## config.mk

```make
export PLATFORM = asap7
export DESIGN_NAME = tc77_responder
export DESIGN_NICKNAME = d
export VERILOG_FILES = /design/src/rtl/tc77_responder.sv
export SDC_FILE = /design/constraint.sdc
export NUM_CORES = 1
export LEC_CHECK = 0
export BUFFER_PORTS_ARGS = -buffer_cell BUFx2_ASAP7_75t_R
export CELL_PAD_IN_SITES_DETAIL_PLACEMENT = 0
export CELL_PAD_IN_SITES_GLOBAL_PLACEMENT = 1
export CORE_MARGIN = 2.5
export CORE_UTILIZATION = 48
export CORNER = WC
export DETAILED_ROUTE_END_ITERATION = 7
export PLACE_DENSITY = 0.81
export SYNTH_ARGS = -nofsm -noshare
export SYNTH_HDL_FRONTEND = slang
export SYNTH_SLANG_ARGS = --single-unit
```

## constraint.sdc

```tcl
# times in ps, capacitances in fF
create_clock -name MCLK -period 570 [get_ports MCLK]
set_input_delay 142.5 -clock MCLK [delete_from_list [all_inputs] [get_ports MCLK]]
set_output_delay 142.5 -clock MCLK [all_outputs]
set_load 2 [all_outputs]
```

## src/rtl/tc77_responder.sv

```systemverilog
// rtl/tc77_responder.sv - TC77-style serial temperature sensor responder
//
// Purpose:
//   Emulates a TC77 temperature sensor on a 3-wire bus.
//   - A free-running conversion timer periodically latches TEMPVAL.
//   - A host transaction starts on the nCS fall. It reads a 16-bit frame
//     {temp[12:0], convdone, 2'b00} and then may shift in a 16-bit
//     config word.
//   - Config word 16'hFFFF enters shutdown; 16'h0000 leaves it.
//
// Ports:
//   MCLK      in   sole clock, rising edge
//   RESET     in   synchronous, active-high reset
//   nCS       in   host chip select, active-low, asynchronous
//   SCK       in   host serial clock, asynchronous, idles low
//   SIO_IN    in   sampled level of the SIO pad
//   SIO_OUT   out  data driven onto SIO (1 whenever SIO_OE=0)
//   SIO_OE    out  SIO pad output enable, 1=drive
//   TEMPVAL   in   13-bit signed temperature, 0.0625 C/LSB
//   SHUTDOWN  out  emulated sensor shutdown flag
//   CONVDONE  out  at least one conversion completed since reset
//   nCFGSTB   out  one-cycle active-low strobe on a complete config word
//   CFGWORD   out  last complete config word

module tc77_responder #(
  parameter logic [23:0] CONV_CYCLES = 24'd1000
) (
  input  logic        MCLK,
  input  logic        RESET,
  input  logic        nCS,
  input  logic        SCK,
  input  logic        SIO_IN,
  output logic        SIO_OUT,
  output logic        SIO_OE,
  input  logic [12:0] TEMPVAL,
  output logic        SHUTDOWN,
  output logic        CONVDONE,
  output logic        nCFGSTB,
  output logic [15:0] CFGWORD
);

  typedef enum logic [1:0] {
    IDLE   = 2'd0,
    READ   = 2'd1,
    WRITE  = 2'd2,
    WAITCS = 2'd3
  } state_t;

  state_t      r_state;
  state_t      w_state_next;

  // Synchronizers plus one delay flop each for edge detection.
  logic        r_ncs_s1, r_ncs_s2, r_ncs_d;
  logic        r_sck_s1, r_sck_s2, r_sck_d;
  logic        r_sio_s1, r_sio_s2;

  // r_ncs_s2/r_ncs_d hold reset values, not pad samples, for the first
  // few cycles after reset. r_warm waits those cycles out. r_armed then
  // requires a genuine high level on nCS before a fall can start a
  // transaction, so a chip select already low at reset release is ignored.
  logic [1:0]  r_warm;
  logic        r_armed;

  logic [15:0] r_shift_out;
  logic [3:0]  r_bitcnt;
  logic        r_sio_oe;
  logic [15:0] r_cfg_shift;
  logic [15:0] r_cfgword;
  logic        r_ncfgstb;
  logic        r_shutdown;
  logic        r_convdone;
  logic [12:0] r_temp;
  logic [23:0] r_conv_cnt;

  logic        w_ncs_fall;
  logic        w_ncs_rise;
  logic        w_sck_rise;
  logic        w_sck_fall;
  logic        w_conv_wrap;
  logic        w_cnt_last;
  logic [15:0] w_cfg_next;

  logic        w_load;
  logic        w_rd_shift;
  logic        w_cnt_inc;
  logic        w_cfg_shift;
  logic        w_cfg_done;
  logic        w_abort;

  assign w_ncs_fall  = r_ncs_d & ~r_ncs_s2 & r_armed;
  assign w_ncs_rise  = ~r_ncs_d & r_ncs_s2;
  assign w_sck_rise  = ~r_sck_d & r_sck_s2;
  assign w_sck_fall  = r_sck_d & ~r_sck_s2;
  assign w_conv_wrap = ~r_shutdown & (r_conv_cnt == (CONV_CYCLES - 24'd1));
  assign w_cnt_last  = (r_bitcnt == 4'd15);
  assign w_cfg_next  = {r_cfg_shift[14:0], r_sio_s2};

  // ---------------------------------------------------------------------
  // Input synchronization
  // ---------------------------------------------------------------------
  always_ff @(posedge MCLK) begin
    if (RESET) begin
      r_ncs_s1 <= 1'b1;
      r_ncs_s2 <= 1'b1;
      r_ncs_d  <= 1'b1;
      r_sck_s1 <= 1'b0;
      r_sck_s2 <= 1'b0;
      r_sck_d  <= 1'b0;
      r_sio_s1 <= 1'b0;
      r_sio_s2 <= 1'b0;
      r_warm   <= 2'd0;
      r_armed  <= 1'b0;
    end else begin
      r_ncs_s1 <= nCS;
      r_ncs_s2 <= r_ncs_s1;
      r_ncs_d  <= r_ncs_s2;
      r_sck_s1 <= SCK;
      r_sck_s2 <= r_sck_s1;
      r_sck_d  <= r_sck_s2;
      r_sio_s1 <= SIO_IN;
      r_sio_s2 <= r_sio_s1;
      if (r_warm != 2'd3) begin
        r_warm <= r_warm + 2'd1;
      end else if (r_ncs_s2 && r_ncs_d) begin
        r_armed <= 1'b1;
      end
    end
  end

  // ---------------------------------------------------------------------
  // FSM: state register
  // ---------------------------------------------------------------------
  always_ff @(posedge MCLK) begin
    if (RESET) begin
      r_state <= IDLE;
    end else begin
      r_state <= w_state_next;
    end
  end

  // ---------------------------------------------------------------------
  // FSM: next state and datapath strobes
  // ---------------------------------------------------------------------
  always_comb begin
    w_state_next = r_state;
    w_load       = 1'b0;
    w_rd_shift   = 1'b0;
    w_cnt_inc    = 1'b0;
    w_cfg_shift  = 1'b0;
    w_cfg_done   = 1'b0;
    w_abort      = 1'b0;

    case (r_state)
      IDLE: begin
        if (w_ncs_fall) begin
          w_load       = 1'b1;
          w_state_next = READ;
        end
      end
      READ: begin
        if (w_sck_rise) begin
          w_cnt_inc = 1'b1;
          // The 4-bit counter wraps to zero here, so it is already
          // cleared for the write phase.
          if (w_cnt_last) begin
            w_state_next = WRITE;
          end
        end
        if (w_sck_fall) begin
          w_rd_shift = 1'b1;
        end
      end
      WRITE: begin
        if (w_sck_rise) begin
          w_cnt_inc   = 1'b1;
          w_cfg_shift = 1'b1;
          if (w_cnt_last) begin
            w_cfg_done   = 1'b1;
            w_state_next = WAITCS;
          end
        end
      end
      WAITCS: begin
        w_state_next = WAITCS;
      end
      default: begin
        w_state_next = IDLE;
      end
    endcase

    // A chip-select release overrides everything. A partial frame or a
    // partial config word is dropped.
    if (w_ncs_rise) begin
      w_state_next = IDLE;
      w_load       = 1'b0;
      w_rd_shift   = 1'b0;
      w_cnt_inc    = 1'b0;
      w_cfg_shift  = 1'b0;
      w_cfg_done   = 1'b0;
      w_abort      = 1'b1;
    end
  end

  // ---------------------------------------------------------------------
  // Datapath
  // ---------------------------------------------------------------------
  always_ff @(posedge MCLK) begin
    if (RESET) begin
      r_shift_out <= 16'h0000;
      r_bitcnt    <= 4'd0;
      r_sio_oe    <= 1'b0;
      r_cfg_shift <= 16'h0000;
      r_cfgword   <= 16'h0000;
      r_ncfgstb   <= 1'b1;
      r_shutdown  <= 1'b0;
      r_convdone  <= 1'b0;
      r_temp      <= 13'd0;
      r_conv_cnt  <= 24'd0;
    end else begin
      // Conversion timer. It is frozen in shutdown. A wrap only updates
      // r_temp; a frame already loaded is unaffected, and a load in the
      // same cycle still sees the pre-wrap values.
      if (!r_shutdown) begin
        if (w_conv_wrap) begin
          r_conv_cnt <= 24'd0;
          r_temp     <= TEMPVAL;
          r_convdone <= 1'b1;
        end else begin
          r_conv_cnt <= r_conv_cnt + 24'd1;
        end
      end

      r_ncfgstb <= ~w_cfg_done;

      if (w_load) begin
        r_shift_out <= {r_temp, r_convdone, 2'b00};
        r_sio_oe    <= 1'b1;
        r_bitcnt    <= 4'd0;
      end

      // Fall k presents frame bit 15-k. Fall 13 presents bit 2
      // (CONVDONE), which the host samples on the 14th rise. The pad is
      // released on the next fall, so bits 1:0 are never driven.
      if (w_rd_shift) begin
        r_shift_out <= {r_shift_out[14:0], 1'b0};
        if (r_bitcnt >= 4'd14) begin
          r_sio_oe <= 1'b0;
        end
      end

      if (w_cnt_inc) begin
        r_bitcnt <= r_bitcnt + 4'd1;
      end

      if (w_cfg_shift) begin
        r_cfg_shift <= w_cfg_next;
      end

      if (w_cfg_done) begin
        r_cfgword <= w_cfg_next;
        if (w_cfg_next == 16'hFFFF) begin
          r_shutdown <= 1'b1;
        end else if (w_cfg_next == 16'h0000) begin
          r_shutdown <= 1'b0;
        end
      end

      if (w_abort) begin
        r_sio_oe <= 1'b0;
      end
    end
  end

  assign SIO_OE   = r_sio_oe;
  assign SIO_OUT  = r_sio_oe ? r_shift_out[15] : 1'b1;
  assign SHUTDOWN = r_shutdown;
  assign CONVDONE = r_convdone;
  assign nCFGSTB  = r_ncfgstb;
  assign CFGWORD  = r_cfgword;

endmodule

```

==> results of run 1 <==
worst max-delay path by stage:
stage	start	slack (ps)	end
finish	r_conv_cnt[8]	87	r_temp[12]
global route	r_conv_cnt[8]	78	r_temp[7]
CTS	r_conv_cnt[8]	91	r_temp[8]
detailed placement	r_conv_cnt[8]	102	r_temp[7]
global placement	r_conv_cnt[8]	109	r_temp[6]
floorplan	r_conv_cnt[8]	107	r_temp[10]
metal layers:
metal  up-vias  wire, um  part of all wire, %
M1        1756         -                    -
M2        2248       463                   43
M3         130       508                   47
M4          40        65                  6.1
M5           0        34                  3.2
M6           0         0                    0
M7           -         0                    0
state kept, by name, summed over array words and instances, names as in the netlist, 2 cells and up:
signal       cells
r_conv_cnt      24
CFGWORD         16
r_cfg_shift     15
r_shift_out     14
r_temp          13
r_bitcnt         4
r_state          2
r_warm           2
kinds of logic (layout without fill, tap and decap cells):
family,after synthesis,in the layout,share of synthesized area (%)
flops,103,103,42.6
simple gates,190,190,25.0
xor+xnor,13,13,2.96
compound gates,100,100,15.9
buf+inv,136,127,13.5
area by class of cell:
class	count	area, um^2
Clock buffer	12	1.68
Multi-Input combinational cell	303	30.9
Fill cell	757	70.6
Inverter	63	2.80
Clock inverter	4	0.919
Timing Repair Buffer	48	3.59
Sequential cell	103	30.0
Tap cell	88	2.57
cells in the mapped netlist, drive strengths merged:
cell    count  share of area [%]
AND2       20                2.6
AND3       17                2.1
AND4        9                1.3
AND5        2               0.33
AO21        5               0.62
AO32        1               0.17
AOI21       8                1.3
BUF        73                9.6
DFFHQN    103                 43
INV        63                3.9
NAND2      69                8.6
NAND3       1               0.23
NOR2       20                2.5
OA21       21                3.0
OA211      58                9.6
OAI21       7                1.2
OR2         9                1.1
OR3        13                1.6
OR4        14                2.0
OR5        16                2.6
XNOR2       1               0.23
XOR2       12                2.7
critical path, delay by kind of cell (launching register included):
| family | cells | cell delay (ps) |
|---|---|---|
| simple gates | 4 | 227 |
| buf+inv | 1 | 65 |
| flops | 1 | 113 |
| compound gates | 1 | 43 |
report_power, final:
group / switching, W / leakage (nW) / total [W] / internal (W)
logic: 0.00000464 / 673 / 0.00000944 / 0.00000413
clock network: 0.0000600 / 39.5 / 0.000109 / 0.0000492
registers: 0.00000142 / 264 / 0.000170 / 0.000169
total: 0.0000660 / 977 / 0.000289 / 0.000222
stage by stage:
step / hold slack (ps) / instance area [um^2] / power, W / worst slack [ps] / std cells
final: 64.4 / 72.5 / 0.000289 / 87.2 / 621
after global routing: 55.3 / 72.5 / 0.000296 / 77.5 / 621
after CTS: 61.4 / 72.5 / 0.000291 / 91.3 / 621
after detailed placement: 68.9 / 69.9 / 0.000187 / 102 / 605
after global placement: 68.0 / 69.9 / 0.000187 / 109 / 605
after floorplan: 67.4 / 70.5 / 0.000185 / 107 / 542
cell usage in the layout (no fill, tap or decap), types with 2 or more instances in the layout:
cell type,instances
AND2x2,19
AND3x1,17
AND4x1,9
AND5x1,2
AO21x1,5
AOI21x1,8
BUFx2,42
BUFx3,6
BUFx4,9
CKINVDCx6p67,2
DFFHQNx1,103
INVx1,61
NAND2x1,69
NOR2x1,20
OA211x2,58
OA21x2,21
OAI21x1,7
OR2x2,9
OR3x1,13
OR4x1,14
OR5x1,16
XOR2x2,12
==> flow_summary_export.csv, run 1 <==
group,metric,value,unit
status,outcome,"completed",
global_routing,m2_usage,10.1,%
global_routing,grt_pass1_vias,3717,
place,place_congestion,0.519,
timing,setup_viol,0,
final_layout,fin_nets,546,
final_layout,diodes,0,
cts,tritoncts,"built",
global_routing,m3_usage,8.40,%
floorplanning,core_area,143,um^2
detailed_routing,wl_per_cell,1.73,um
timing,fin_crit,483,ps
cts,clk_pin_slew,49,ps
final_layout,area_growth,2.88,%
timing,skew,8.42,ps
place,io_buffers,38,
logic_synthesis,ys_seq_area_share,42.6,%
timing,finalMaxSlewViolations,0,
worst_setup_path,slowest_stage,"DFFHQNx1",
cts,h-tree-depth,3,
floorplanning,die_y,17.1,um
worst_setup_path,worst-r2r-setup-slack,87,ps
logic_synthesis,yosysWarningCount,1,
detailed_routing,vias_per_cell,6.72,
logic_synthesis,syn_nets,560,
timing,max_freq,2.07,GHz
floorplanning,start_util,49.3,%
timing,worst_pin_slew,210,ps
logic_synthesis,synth_cell_types,27,
floorplanning,die_area,293,um^2
cts,cts_setup_buffers,0,
detailed_routing,drt-initial-drc-count,136,
job,cap_violations,0,
worst_hold_path,whs_path_depth,2,
global_routing,overflow,0,
worst_setup_path,r2r_cells,6,
pwr,power_per_cell_area,3990,mW/mm^2
global_routing,grt_pass1_wl,1760,um
cts,cts.path.max_buffers,2,
final_layout,drive_above_1_share,35.1,%
worst_hold_path,min_from,"SCK",
place,dp_hpwl,754,um
worst_setup_path,slowest_delay,113,ps
worst_hold_path,worstHoldPathType,"in -> reg",
logic_synthesis,synth_cells,542,
pwr,ir_drop,0.00142,V
floorplanning,die_x,17.1,um
floorplanning,ios,39,
worst_setup_path,path_cells,"OR3x1 -> OR2x2 -> OR5x1 -> BUFx3 -> NAND2x1 -> OA211x2",
worst_setup_path,critical_path_class,"reg -> reg",
floorplanning,row_count,44,
pwr,leakage,977,nW
cts,clk_latency,100,ps
timing,tns,0,ps
cts,cts_buffers,9,
detailed_routing,drt-total-wl,1070,um
global_routing,grt.busiest_layer,"M2",
global_routing,grt_max_degree,56,
global_routing,m4_usage,1.97,%
worst_setup_path,cp-end-kind,"register",
worst_setup_path,r2r-start,"r_conv_cnt[8]",
cts,postCtsHoldBufs,0,
worst_hold_path,hold_end,"r_sck_s1",
detailed_routing,ant_nets,0,
cts,clock-sinks,103,
cts,cts_resized,0,
detailed_routing,vias,4174,
logic_synthesis,synthesis.area,70.5,um^2
worst_setup_path,cp-start-kind,"register",
detailed_routing,firstDrtPassIters,4,
logic_synthesis,avgSynthCellArea,0.130,um^2
worst_setup_path,r2r-end,"r_temp[12]",
logic_synthesis,yosys_register_bits,103,
worst_setup_path,path_max_fanout,28,
detailed_routing,drc,0,
cts,root_buffer,"BUFx4",
timing,rsz0062_at_grt,"no",
timing,finalHoldViolations,0,
final_layout,final_util,50.7,%
worst_setup_path,arrival,560,ps
timing,slew-limit-headroom,34.3,%
worst_setup_path,cp.required,647,ps
timing,post-route-period-util,84.7,%
global_routing,grt_usage,4.46,%
Note: power is estimated with default switching activity, not from simulation.
==> inputs of run 2 (changes only) <==
==> constraint.sdc (replaced) <==
# times in ps, capacitances in fF
create_clock -name MCLK -period 505 [get_ports MCLK]
set_input_delay 126.25 -clock MCLK [delete_from_list [all_inputs] [get_ports MCLK]]
set_output_delay 126.25 -clock MCLK [all_outputs]
set_load 2 [all_outputs]
==> run 2 against run 1 <==
Net effect:
- first-iteration DRC count is 7.4% lower
- sequential cell count unchanged
- highest routed layer unchanged
- critical path depth unchanged
- clock skew down 0.86 ps
- die area unchanged
- hold slack worse by 13 ps
- non-clock buffer count rose by 5
- largest cell class unchanged
- register-to-register slack worse by 44 ps
- largest power group unchanged
- global-route usage grew 0.30 points
==> flow_summary_export.csv, run 2 (synthesis gave the netlist of run 1 again) <==
group,metric,value,unit
pwr,ir_drop,0.00156,V
detailed_routing,firstDrtPassIters,4,
cts,clk_latency,98,ps
detailed_routing,drc,0,
final_layout,max_flop_register,"r_conv_cnt",
global_routing,overflow,0,
pwr,power_per_cell_area,4480,mW/mm^2
final_layout,final_cell_mix,"103 x DFFHQNx1, 69 x NAND2x1, 61 x INVx1, 58 x OA211x2, 47 x BUFx2",
global_routing,grt_usage,4.76,%
floorplanning,die_y,17.1,um
detailed_routing,ant_nets,0,
global_routing,m2_usage,10.5,%
final_layout,diodes,0,
worst_setup_path,cp-end-kind,"register",
cts,cts_resized,0,
worst_setup_path,cp.required,581,ps
floorplanning,die_area,293,um^2
final_layout,layout.cells.most_common,"DFFHQNx1",
timing,rsz0062_at_grt,"no",
timing,slew-limit-headroom,57.0,%
floorplanning,die_x,17.1,um
status,outcome,"completed",
detailed_routing,drt-initial-drc-count,126,
pwr,leakage,987,nW
cts,root_buffer,"BUFx4",
detailed_routing,wl_per_cell,1.81,um
floorplanning,ios,39,
global_routing,grt_pass1_wl,1880,um
final_layout,fin_nets,551,
floorplanning,start_util,49.3,%
job,cap_violations,0,
worst_setup_path,path_max_fanout,28,
timing,worst_pin_slew,138,ps
global_routing,grt_max_degree,33,
timing,tns,0,ps
cts,cts_setup_buffers,0,
timing,holdWs,51.6,ps
cts,postCtsHoldBufs,0,
global_routing,grt_pass1_vias,4008,
cts,tritoncts,"built",
global_routing,m3_usage,9.41,%
cts,clk_pin_slew,44,ps
final_layout,final_util,50.7,%
timing,max_freq,2.17,GHz
final_layout,drive_above_1_share,35.7,%
floorplanning,row_count,44,
detailed_routing,vias_per_cell,6.67,
worst_setup_path,cp-start-kind,"register",
worst_hold_path,worstHoldPathType,"in -> reg",
timing,skew,7.56,ps
floorplanning,core_area,143,um^2
global_routing,grt.busiest_layer,"M2",
timing,fin_crit,461,ps
timing,post-route-period-util,91.4,%
cts,cts_buffers,9,
global_routing,m4_usage,2.00,%
worst_setup_path,critical_path_class,"reg -> reg",
cts,cts.path.max_buffers,2,
detailed_routing,vias,4173,
place,placed_cell_area,70.3,um^2
cts,clock-sinks,103,
worst_setup_path,arrival,537,ps
place,place_congestion,0.508,
timing,finalMaxSlewViolations,0,
detailed_routing,drt-total-wl,1130,um
place,dp_hpwl,781,um
timing,setup_viol,0,
cts,h-tree-depth,3,
final_layout,area_growth,2.86,%
timing,finalHoldViolations,0,
final_layout,largest_reg_flops,24,
final_layout,postLayoutCellArea,72.5,um^2
place,io_buffers,38,
-- run 2: worst max-delay path, cell delays in order, from the launching register on --
cell,delay (ps)
DFFHQNx1,106
OR3x1,72
OR2x2,48
OR5x1,73
BUFx5,60
NAND2x1,27
OA211x2,42
-- run 2: per-layer routing --
metal | wire [um] | share of wire (%)
M2 | 480 | 42
M3 | 555 | 49
M4 | 66 | 5.8
M5 | 29 | 2.6
M6 | 0 | 0
M7 | 0 | 0
-- run 2: layout make-up --
type | instances | area, um^2
Multi-Input combinational cell | 303 | 30.9
Inverter | 63 | 2.80
Clock buffer | 14 | 1.95
Clock inverter | 2 | 0.190
Timing Repair Buffer | 53 | 4.02
Sequential cell | 103 | 30.0
Tap cell | 88 | 2.57
Fill cell | 727 | 70.6
-- run 2: worst paths after layout --
check                 from  cells past startpoint   endpoint  slack, ps
max          r_conv_cnt[6]                      6  r_temp[0]         44
min                 SIO_IN                      2   r_sio_s1         52
max reg2reg  r_conv_cnt[6]                      6  r_temp[0]         44
min reg2reg       r_ncs_s1                      1   r_ncs_s2         68
-- run 2: where the power goes --
group / internal [W] / total, W / switching (W)
clock network: 0.0000598 / 0.000122 / 0.0000620
registers: 0.000191 / 0.000192 / 0.00000163
logic: 0.00000470 / 0.0000107 / 0.00000535
-- run 2: stage by stage --
| step | total power [W] | setup WS [ps] | std cells |
|---|---|---|---|
| 5_1_grt | 0.000333 | 28.3 | 626 |
| 3_5_place_dp | 0.000212 | 56.7 | 610 |
| 4_1_cts | 0.000327 | 49.1 | 626 |
| 6_report | 0.000325 | 43.6 | 626 |
| 3_3_place_gp | 0.000211 | 60.9 | 610 |
| 2_1_floorplan | 0.000209 | 42.0 | 542 |
==> inputs of run 3 (changes only) <==
--- a/config.mk
+++ b/config.mk
@@ -8,10 +8,12 @@
 export BUFFER_PORTS_ARGS = -buffer_cell BUFx2_ASAP7_75t_R
 export CELL_PAD_IN_SITES_DETAIL_PLACEMENT = 0
 export CELL_PAD_IN_SITES_GLOBAL_PLACEMENT = 1
+export CORE_ASPECT_RATIO = 0.8
 export CORE_MARGIN = 2.5
 export CORE_UTILIZATION = 48
 export CORNER = WC
 export DETAILED_ROUTE_END_ITERATION = 7
+export HOLD_SLACK_MARGIN = 5.0
 export PLACE_DENSITY = 0.81
 export SYNTH_ARGS = -nofsm -noshare
 export SYNTH_HDL_FRONTEND = slang
==> run 3 against run 2 <==
Net effect:
- combinational power about the same
- core utilization down 0.32 points
- clock-buffer cell count down 1
- largest power group unchanged
- global-route usage down 0.13 points
- wire length down 1.5%
- critical endpoint is now r_temp[4]
- critical path type unchanged
- non-clock buffer count down 5
- setup slack better by 6.4 ps
- sequential power about the same
- first-iteration DRC count up 6.3%
- total power down 5.6%
- via count about the same
==> flow_summary_export.csv, run 3 (synthesis gave the netlist of run 1 again) <==
group,metric,value,unit
timing,tns,0,ps
final_layout,area_growth,1.55,%
global_routing,overflow,0,
final_layout,fill_cells,709,
pwr,swShare,22.4,%
timing,slew-limit-headroom,53.6,%
timing,finalMaxSlewViolations,0,
floorplanning,start_util,49.6,%
final_layout,largest_reg_flops,24,
timing,setup_slack,50.0,ps
place,placed_cell_area,69.8,um^2
pwr,p_switching,0.0000688,W
worst_setup_path,r2r-start,"r_conv_cnt[6]",
timing,post-route-period-util,90.1,%
worst_setup_path,r2r_cells,6,
floorplanning,die_y,15.8,um
floorplanning,core_area,142,um^2
place,place_congestion,0.522,
worst_setup_path,path_max_fanout,28,
place,io_buffers,38,
pwr,ir_drop,0.00150,V
final_layout,fin_nets,546,
timing,skew,7.34,ps
timing,finalHoldViolations,0,
floorplanning,ios,39,
final_layout,max_flop_register,"r_conv_cnt",
detailed_routing,wl_per_cell,1.82,um
job,cap_violations,0,
cts,clk_pin_slew,43,ps
cts,cts.path.max_buffers,2,
detailed_routing,vias,4174,
place,dp_slack,57.9,ps
worst_hold_path,worstHoldPathType,"in -> reg",
worst_setup_path,cp.required,581,ps
detailed_routing,drc,0,
timing,rsz0062_at_grt,"no",
pwr,p_clk_share,33.8,%
final_layout,postLayoutCellArea,71.6,um^2
status,outcome,"completed",
global_routing,grt_max_degree,36,
pwr,intPower,0.000237,W
detailed_routing,ant_nets,0,
detailed_routing,vias_per_cell,6.83,
final_layout,diodes,0,
timing,fin_crit,455,ps
pwr,leakage,974,nW
pwr,seqPwrFrac,62.7,%
cts,cts_setup_buffers,0,
pwr,power,0.000307,W
pwr,pwr-share-comb,3.5,%
cts,postCtsHoldBufs,0,
final_layout,layout.cells.most_common,"DFFHQNx1",
cts,clk_latency,97,ps
timing,max_freq,2.20,GHz
cts,root_buffer,"BUFx4",
floorplanning,row_count,39,
worst_hold_path,whs_path_depth,2,
floorplanning,die_x,18.5,um
global_routing,grt_pass1_vias,3853,
global_routing,grt_usage,4.63,%
global_routing,grt_pass1_wl,1800,um
worst_setup_path,critical_path_class,"reg -> reg",
pwr,power_per_cell_area,4290,mW/mm^2
detailed_routing,drt-total-wl,1120,um
final_layout,final_cell_mix,"103 x DFFHQNx1, 69 x NAND2x1, 61 x INVx1, 58 x OA211x2, 41 x BUFx2",
worst_setup_path,cp-start-kind,"register",
timing,setup_viol,0,
detailed_routing,drt-initial-drc-count,134,
detailed_routing,firstDrtPassIters,4,
worst_setup_path,arrival,531,ps
cts,h-tree-depth,3,
final_layout,drive_above_1_share,35.1,%
floorplanning,die_area,294,um^2
timing,worst_pin_slew,149,ps
cts,tritoncts,"built",
worst_setup_path,cp-startpoint,"r_conv_cnt[6]",
cts,cts_resized,0,
cts,cts_buffers,9,
cts,clock-sinks,103,
worst_hold_path,min_from,"SCK",
place,dp_hpwl,784,um
worst_setup_path,cp-end-kind,"register",
==> run 3: cell count changes in the layout (fill, tap and decap cells not counted), sizes merged <==
cell  before  now
INV       65   66
BUF       67   61
==> run 3: routing by layer <==
metal	track usage [%]	wire [um]	vias up
M7	0	0	-
M6	0	0	0
M5	1.11	33	0
M4	2.52	102	34
M3	8.22	496	181
M2	10.8	483	2203
M1	-	-	1756
==> run 3: through the flow <==
stage          std cells  hold slack (ps)  util, %
3_3_place_gp         595             68.3     49.1
2_1_floorplan        542             67.4        -
5_1_grt              611             44.3     50.3
6_report             611             53.6     50.3
4_1_cts              611             49.6     50.3
3_5_place_dp         595             68.4     49.1
==> run 3: cell type report <==
| cell class | count | area [um^2] | share of cell area (%) |
|---|---|---|---|
| inverter | 63 | 2.80 | 3.91 |
| sequential | 103 | 30.0 | 42.0 |
| tap | 78 | 2.27 | 3.18 |
| timing repair buffer | 48 | 3.82 | 5.34 |
| multi-input combinational | 303 | 30.9 | 43.2 |
| clock inverter | 3 | 0.292 | 0.407 |
| clock buffer | 13 | 1.43 | 2.00 |
==> run 3: critical path, stage by stage, from the launching register on <==
cell and delay, ps:
DFFHQNx1 105, OR3x1 72, OR2x2 48, OR5x1 73, BUFx5 63, NAND2x1 27, OA211x2 42
==> run 3: power by group through the flow <==
stage	registers, W	logic, W	clock network (W)
floorplan	0.000201	0.00000847	0
global placement	0.000201	0.0000108	0
detailed placement	0.000201	0.0000109	0
CTS	0.000192	0.0000109	0.000105
global route	0.000193	0.0000115	0.000111
finish	0.000192	0.0000108	0.000104
==> run 3: path summary, 6_finish.rpt <==
| check | end | slack [ps] |
|---|---|---|
| min | r_sck_s1 | 54 |
| min reg2reg | r_ncs_s2 | 68 |
| max | r_temp[4] | 50 |
| max reg2reg | r_temp[4] | 50 |
